===== src/rtl/blink_sequencer.sv =====
// Multi-channel LED blink controller: one shared tick prescaler drives per-channel
// OFF / ON / BLINK / counted-BURST behaviour, commanded over a valid/ready port.
module blink_sequencer #(
   parameter  int CLK_FREQ = 25_000_000,
   parameter  int TICK_HZ  = 2,
   parameter  int NUM_CH   = 4,
   parameter  int CNT_W    = 4,
   localparam int CH_W     = (NUM_CH > 1) ? $clog2(NUM_CH) : 1
) (
   input  logic              iClk,
   input  logic              iRst,
   input  logic              iCmdValid,
   output logic              oCmdReady,
   input  logic [CH_W-1:0]   iCmdCh,
   input  logic [1:0]        iCmdMode,
   input  logic [CNT_W-1:0]  iCmdCount,
   output logic [NUM_CH-1:0] oBlink,
   output logic [NUM_CH-1:0] oDone,
   output logic              oTick
);

   localparam int PERIOD = CLK_FREQ / TICK_HZ;
   localparam int PRE_W  = (PERIOD > 1) ? $clog2(PERIOD) : 1;
   localparam logic [PRE_W-1:0] PRE_LAST = PRE_W'(PERIOD - 1);
   localparam logic [CNT_W:0]   REM_ONE  = (CNT_W+1)'(1);

   localparam logic [1:0] MODE_OFF   = 2'b00;
   localparam logic [1:0] MODE_ON    = 2'b01;
   localparam logic [1:0] MODE_BLINK = 2'b10;
   localparam logic [1:0] MODE_BURST = 2'b11;

   typedef enum logic [1:0] {ST_OFF, ST_ON, ST_BLINK, ST_BURST} chState_t;

   logic [PRE_W-1:0]  preCnt;
   logic              tick;
   chState_t          chState  [NUM_CH];
   chState_t          stateNxt [NUM_CH];
   logic [CNT_W:0]    rem      [NUM_CH];
   logic [CNT_W:0]    remNxt   [NUM_CH];
   logic [NUM_CH-1:0] blinkQ, blinkNxt;
   logic [NUM_CH-1:0] doneQ, doneNxt;
   logic [NUM_CH-1:0] hit;
   logic              tgtBurst;
   logic              accept;

   // Shared prescaler; the tick is registered so it lands the cycle after the wrap value
   always_ff @(posedge iClk) begin
      if (iRst) begin
         preCnt <= '0;
         tick   <= 1'b0;
      end else begin
         tick   <= (preCnt == PRE_LAST);
         preCnt <= (preCnt == PRE_LAST) ? '0 : preCnt + PRE_W'(1);
      end
   end

   assign oTick = tick;

   // Stall non-OFF commands aimed at a bursting channel; OFF always gets through to abort
   always_comb begin
      tgtBurst = 1'b0;
      for (int ch = 0; ch < NUM_CH; ch++) begin
         if ((iCmdCh == CH_W'(ch)) && (chState[ch] == ST_BURST)) tgtBurst = 1'b1;
      end
   end

   assign oCmdReady = !(iCmdValid && tgtBurst && (iCmdMode != MODE_OFF));
   assign accept    = iCmdValid && oCmdReady;

   always_comb begin
      hit = '0;
      for (int ch = 0; ch < NUM_CH; ch++) begin
         hit[ch] = accept && (iCmdCh == CH_W'(ch));
      end
   end

   // State register
   always_ff @(posedge iClk) begin
      if (iRst) begin
         for (int ch = 0; ch < NUM_CH; ch++) begin
            chState[ch] <= ST_OFF;
            rem[ch]     <= '0;
         end
         blinkQ <= '0;
         doneQ  <= '0;
      end else begin
         for (int ch = 0; ch < NUM_CH; ch++) begin
            chState[ch] <= stateNxt[ch];
            rem[ch]     <= remNxt[ch];
         end
         blinkQ <= blinkNxt;
         doneQ  <= doneNxt;
      end
   end

   // Next state: an accepted command overrides a coincident tick for its channel
   always_comb begin
      for (int ch = 0; ch < NUM_CH; ch++) begin
         stateNxt[ch] = chState[ch];
         remNxt[ch]   = rem[ch];
         if (hit[ch]) begin
            remNxt[ch] = '0;
            case (iCmdMode)
               MODE_OFF:   stateNxt[ch] = ST_OFF;
               MODE_ON:    stateNxt[ch] = ST_ON;
               MODE_BLINK: stateNxt[ch] = ST_BLINK;
               MODE_BURST: begin
                  if (iCmdCount == '0) begin
                     stateNxt[ch] = ST_OFF;
                  end else begin
                     stateNxt[ch] = ST_BURST;
                     remNxt[ch]   = {iCmdCount, 1'b0};
                  end
               end
               default:    stateNxt[ch] = ST_OFF;
            endcase
         end else if (tick && (chState[ch] == ST_BURST)) begin
            if (rem[ch] == REM_ONE) begin
               stateNxt[ch] = ST_OFF;
               remNxt[ch]   = '0;
            end else begin
               remNxt[ch]   = rem[ch] - REM_ONE;
            end
         end
      end
   end

   // Outputs: blink level and burst-complete pulse
   always_comb begin
      blinkNxt = blinkQ;
      doneNxt  = '0;
      for (int ch = 0; ch < NUM_CH; ch++) begin
         if (hit[ch]) begin
            blinkNxt[ch] = (iCmdMode != MODE_OFF) &&
                           !((iCmdMode == MODE_BURST) && (iCmdCount == '0));
         end else if (tick) begin
            if (chState[ch] == ST_BLINK) begin
               blinkNxt[ch] = !blinkQ[ch];
            end else if (chState[ch] == ST_BURST) begin
               if (rem[ch] == REM_ONE) begin
                  blinkNxt[ch] = 1'b0;
                  doneNxt[ch]  = 1'b1;
               end else begin
                  blinkNxt[ch] = !blinkQ[ch];
               end
            end
         end
      end
   end

   assign oBlink = blinkQ;
   assign oDone  = doneQ;

endmodule


===== config.mk =====
export PLATFORM = asap7
export DESIGN_NAME = blink_sequencer
export DESIGN_NICKNAME = d
export VERILOG_FILES = /design/src/rtl/blink_sequencer.sv
export SDC_FILE = /design/constraint.sdc
export NUM_CORES = 1
export LEC_CHECK = 0
export BUFFER_PORTS_ARGS = -buffer_cell BUFx2_ASAP7_75t_R
export CAP_MARGIN = 20
export CORE_ASPECT_RATIO = 1.2
export CORE_MARGIN = 0.75
export CORE_UTILIZATION = 30
export CORNER = BC
export DETAILED_ROUTE_END_ITERATION = 16
export HOLD_SLACK_MARGIN = 3.0
export PLACE_DENSITY = 0.51
export SYNTH_ARGS = -nofsm -noshare
export SYNTH_HDL_FRONTEND = slang
export SYNTH_SLANG_ARGS = --single-unit

===== constraint.sdc =====
# times in ps, capacitances in fF
create_clock -name iClk -period 330 [get_ports iClk]
set_clock_uncertainty 10 [all_clocks]
set_input_delay 0 -clock iClk [delete_from_list [all_inputs] [get_ports iClk]]
set_output_delay 0 -clock iClk [all_outputs]
set_load 1 [all_outputs]

==> results_dict.tcl, run 1 <==
set metrics [dict create \
    area_growth_pct 12.4 \
    synth_area_per_cell_um2 0.129 \
    crit_path_start_kind "register" \
    yosysUniqueCellTypes 32 \
    overflow 0 \
    fp.dieH_um 15.7 \
    worstHoldPathCells 6 \
    vias 3504 \
    synth_top_flop_cell "DFFHQNx1" \
    slowest_delay_ps 51 \
    path_delay_family "simple AND/OR/NAND/NOR gates" \
    post_cts_resized 0 \
    route.m3.wl_um 482 \
    clk_pin_slew_ps 16 \
    first_global_vias 3295 \
    core_area_um2 166 \
    ant_nets 0 \
    dp_hpwl_um 637 \
    grt_pass1_wl_um 1570 \
    yosys_warnings 1 \
    cap_violations 0 \
    hold_violations 0 \
    synth-seq-cells 61 \
    cts_made_buffers 9 \
    rows 52 \
    grt_max_degree 23 \
    drive_gt1_share_pct 34.6 \
    synth_commonest_cells "61 x DFFHQNx1, 40 x NAND2x1, 37 x INVx1, 30 x OR3x1, 27 x AND3x1" \
    num_io_pins 21 \
    grt.total_usage_pct 5.87 \
    drc 0 \
    synth_area_leaders "DFFHQNx1 35%, NAND2x1 6.9%, OR3x1 5.2%" \
    wl_m2_um 396 \
    fmax_mhz 4330 \
    avgViaCountPerCell 6.53 \
    peakVddDrop_uv 2830 \
    final.setup.tns_ps 0 \
    h-tree-depth 3 \
    m4_length_um 60 \
    setup_violations 0 \
    crit_buf_inv 1 \
    finalCriticalPeriod_ps 231 \
    antenna_cells 0 \
    fin_nets 439 \
    start_util_pct 30.4 \
    path_cells "OR4x1 -> OR3x1 -> BUFx3 -> OAI21x1 -> AND3x2" \
    routedWlPerCell_um 1.78 \
    cp_max_fo 10 \
    cp-end-kind "register" \
    cp.arrival_ps 260 \
    async_reset_ff_share_pct 0 \
    hold_path_class "input port to register" \
    tritoncts "built" \
    cts_max_path_buffers 2 \
    crit_cells 5 \
    synth_largest_area_cell "DFFHQNx1" \
    finalWirelength_um 955 \
    die-area_um2 210 \
    worstRegToRegCells 5 \
    cts-root-buf "BUFx4" \
    cpMaxStageDelayCell "DFFHQNx1" \
    yosysSeqAreaShare_pct 35.2 \
    synth_top_area_share_pct 35.2 \
    power_per_cell_area_nw_per_um2 10200 \
    critPathKind "register to register" \
    place.gp.congestion 0.525 \
    slew_viol_final 0 \
    synth.most_common_cell "DFFHQNx1" \
    die_w_um 13.3 \
    drt-pass1-iter-count 3 \
    drtIter0Drc 69 \
    syn-cell-area_um2 50.5 \
    portBuffers 20 \
    p_total_uw 579 \
    max_slew_margin_pct 71.2 \
    fin_crit_sh_pct 70.0 \
    leakagePower_nw 35.0 \
    syn-num-nets 402 \
    synthCells 391 \
    status "complete, no violations" \
    clk_latency_ps 46 \
    worst_slew_pin_slew_ps 92.2 \
    rsz0062_at_grt "no" \
    cts.sinks 61 \
    required_ps 359 \
]
## layer usage
metal  GRT usage [%]  part of all wire [%]
M6                 0                     0
M3              12.0                    50
M7                 0                     0
M2              12.6                    41
M4              2.44                   6.3
M5              1.50                   1.7
## tightest hold or removal path: stages
cell	delay, ps
BUFx2	10
BUFx2	18
NAND2x1	7
OA21x2	21
NAND2x1	9
AOI21x1	7
## where the power goes
| part | internal [mW] | switching, mW |
|---|---|---|
| Clock | 0.127 | 0.108 |
| Sequential | 0.285 | 0.00611 |
| Combinational | 0.0261 | 0.0268 |
| Total | 0.438 | 0.140 |
## through the flow
step	utilization [%]	area (um2)	instances	setup WS, ps	hold WS [ps]
finish	34.2	56.7	537	98.9	4.73
global route	34.2	56.7	537	92.8	3.94
CTS	34.2	56.7	537	100	3.28
detailed placement	31.9	52.9	494	96.9	33.4
global placement	31.9	52.9	494	98.6	32.7
floorplan	-	50.5	391	129	5.22
## cell families after synthesis
| kind of cell | after synthesis | synth area share (%) |
|---|---|---|
| buffers and inverters | 60 | 7.62 |
| xor gates and xnor gates | 19 | 6.04 |
| and+or+nand+nor | 173 | 32.4 |
| AOI/OAI and AO/OA | 78 | 18.7 |
| DFF | 61 | 35.2 |
## layout make-up
| class | count | area (um2) |
|---|---|---|
| clock buffers | 14 | 1.69 |
| clock inverters | 2 | 0.146 |
| fillers | 812 | 109 |
| inverters | 37 | 1.62 |
| multi-input cells | 270 | 28.9 |
| flip-flops and latches | 61 | 17.8 |
| well taps | 104 | 3.03 |
| repair buffers | 49 | 3.60 |
## what timing repair did
action | 4_1_cts | 5_1_grt
setup buffers | 0 | 0
hold buffers | 27 | 0
hold endpoints to repair | 32 | 0
## registers in the layout, indices dropped and copies added (netlist names)
signal	flops
oTick	1
oBlink	4
oDone	4
rem	20
preCnt	24
chState	8
## worst paths after layout
kind | startpoint | endpoint | slack, ps
worst min-delay path | iCmdMode[0] | oBlink[2] | 5
worst max register to register | preCnt[0] | preCnt[23] | 99
worst min register to register | rem[0][17] | oDone[3] | 33
worst max-delay path | preCnt[0] | preCnt[23] | 99
## cell usage in the layout, fill, tap and decap left out, types with 3 or more instances in the layout
cell	synthesis	final
AND2x2	14	14
AND3x1	27	27
AND4x1	5	5
AND5x1	5	5
AO21x1	11	11
AO31x2	4	4
AOI211x1	3	3
AOI21x1	16	16
BUFx2	9	48
BUFx4	0	9
DFFHQNx1	61	61
INVx1	37	37
NAND2x1	40	40
NOR2x1	11	11
NOR3x1	7	7
OA211x2	22	22
OA21x2	9	9
OAI21x1	10	10
OR2x2	11	11
OR3x1	30	30
OR4x1	11	11
OR5x1	8	8
XNOR2x2	14	14
XOR2x2	5	5
(Power assumes the default switching activity.)
==> run 2, diff against run 1 <==
==> constraint.sdc (replaced) <==
# times in ps, capacitances in fF
create_clock -name iClk -period 215 [get_ports iClk]
set_clock_uncertainty 10 [all_clocks]
set_input_delay 0 -clock iClk [delete_from_list [all_inputs] [get_ports iClk]]
set_output_delay 0 -clock iClk [all_outputs]
set_load 1 [all_outputs]
==> run 2 against run 1 <==
- via count up 2.0%
- sequential share of layout area down 0.92 points
- die area unchanged
- largest cell class unchanged
- total power up 60%
- non-clock buffer count up 15
- cell count up 2.8%
==> results_dict.tcl, run 2 (synthesis gave the netlist of run 1 again) <==
set metrics [dict create \
    place.gp.congestion 0.523 \
    area_growth_pct 15.8 \
    clock_power_share_pct 43.1 \
    die_w_um 13.3 \
    fin_cells 552 \
    cts.sinks 61 \
    hold_violations 0 \
    fill_cells 805 \
    clk_pin_slew_ps 16 \
    cp-end-kind "output pin" \
    wl_m2_um 389 \
    drc 0 \
    rsz0062_at_grt "no" \
    fin_nets 454 \
    grt_pass1_wl_um 1600 \
    cpMaxStageDelayCell "DFFHQNx1" \
    route.m3.wl_um 515 \
    critPathKind "register to output pin" \
    m4_length_um 61 \
    finalCriticalPeriod_ps 201 \
    avgViaCountPerCell 6.47 \
    rows 52 \
    cts-root-buf "BUFx4" \
    hold_path_class "input port to register" \
    grt.total_usage_pct 6.01 \
    die-area_um2 210 \
    power_per_cell_area_nw_per_um2 15900 \
    crit_path_start_kind "register" \
    h-tree-depth 3 \
    grt_max_degree 24 \
    power.internal_uw 712 \
    core_area_um2 166 \
    fp.dieH_um 15.7 \
    first_global_vias 3344 \
    final.setup.worst_slack_ps 14.0 \
    p_switching_uw 217 \
    final.setup.tns_ps 0 \
    p_total_uw 929 \
    dp_hpwl_um 688 \
    cap_violations 0 \
    final_common_cell "DFFHQNx1" \
    path_cells "OR3x1 -> OA211x2 -> OR4x1 -> BUFx2" \
    overflow 0 \
    clk_latency_ps 46 \
    comb_power_share_pct 8.8 \
    pre_cts_ws_ps 15.9 \
    largest_register_ffs 24 \
    dp.cells 512 \
    tritoncts "built" \
    crit_buf_inv 1 \
    status "complete, no violations" \
    largest-register "preCnt" \
    final_cell_mix "61 x DFFHQNx1, 45 x BUFx2, 40 x NAND2x1, 37 x INVx1, 30 x OR3x1" \
    slew_viol_final 0 \
    reg.largest.list "preCnt x24, rem x20, chState x8" \
    path_delay_family "simple AND/OR/NAND/NOR gates" \
    cp.arrival_ps 191 \
    swShare_pct 23.3 \
    antenna_cells 0 \
    setup_violations 0 \
    leakagePower_nw 37.9 \
    fin_crit_sh_pct 93.5 \
    ctsHoldBuffers 24 \
    required_ps 205 \
    slowest_delay_ps 51 \
    postCtsSetupRepairBufs 0 \
    worst_slew_pin_slew_ps 76.3 \
    drt-pass1-iter-count 3 \
    drive_gt1_share_pct 36.8 \
    post_cts_resized 0 \
    seqPwrFrac_pct 48.1 \
    drtIter0Drc 73 \
    routedWlPerCell_um 1.79 \
    peakVddDrop_uv 4270 \
    start_util_pct 30.4 \
    num_io_pins 21 \
    vias 3574 \
    cts_made_buffers 9 \
    finalWirelength_um 987 \
    cts_max_path_buffers 2 \
    ant_nets 0 \
    cp_max_fo 5 \
    max_slew_margin_pct 76.2 \
    fmax_mhz 4970 \
    rrSetupSlack_ps 17 \
    portBuffers 20 \
]
[run 2: final cells by class]
class / count / area, um2 / area share [%]
Sequential cell: 61 / 17.8 / 30.4
Clock inverter: 1 / 0.0729 / 0.125
Tap cell: 104 / 3.03 / 5.19
Timing Repair Buffer: 64 / 5.07 / 8.68
Clock buffer: 15 / 2.01 / 3.44
Multi-Input combinational cell: 270 / 28.9 / 49.4
Inverter: 37 / 1.62 / 2.77
[run 2: stage by stage]
| stage | hold WS, ps | cell area (um2) | util [%] |
|---|---|---|---|
| detailed placement | 33.1 | 54.6 | 32.9 |
| CTS | 3.20 | 58.5 | 35.2 |
| floorplan | 5.22 | 50.5 | - |
| global placement | 33.4 | 54.6 | 32.9 |
| finish | 4.77 | 58.5 | 35.2 |
| global route | 3.49 | 58.5 | 35.2 |
[run 2: worst min-delay path, cell delays in order]
cell	delay, ps
BUFx2	10
BUFx2	17
NAND2x1	7
OA21x2	22
NAND2x1	9
AOI21x1	7
[run 2: path summary, 6_finish.rpt]
check,startpoint,end,cells past startpoint
min reg2reg,rem[0][17],oDone[3],1
max reg2reg,preCnt[1],preCnt[5],5
max,chState[0][5],oCmdReady,4
min,iCmdMode[1],oBlink[2],6
[run 2: per-layer routing]
layer  GRT usage [%]  share of wire, %  vias to the layer above
M1                 -                 -                     1470
M2              13.1                39                     1939
M3              12.5                52                      144
M4              1.45               6.2                       21
M5              2.10               2.0                        0
M6                 0                 0                        0
M7                 0                 0                        -
[run 2: power by group through the flow]
stage / Clock, mW / Combinational, mW / Sequential [mW]
after floorplan: 0 / 0.0627 / 0.462
after global placement: 0 / 0.0732 / 0.462
after detailed placement: 0 / 0.0736 / 0.462
after CTS: 0.406 / 0.0820 / 0.447
after global routing: 0.420 / 0.0854 / 0.447
final: 0.401 / 0.0813 / 0.447
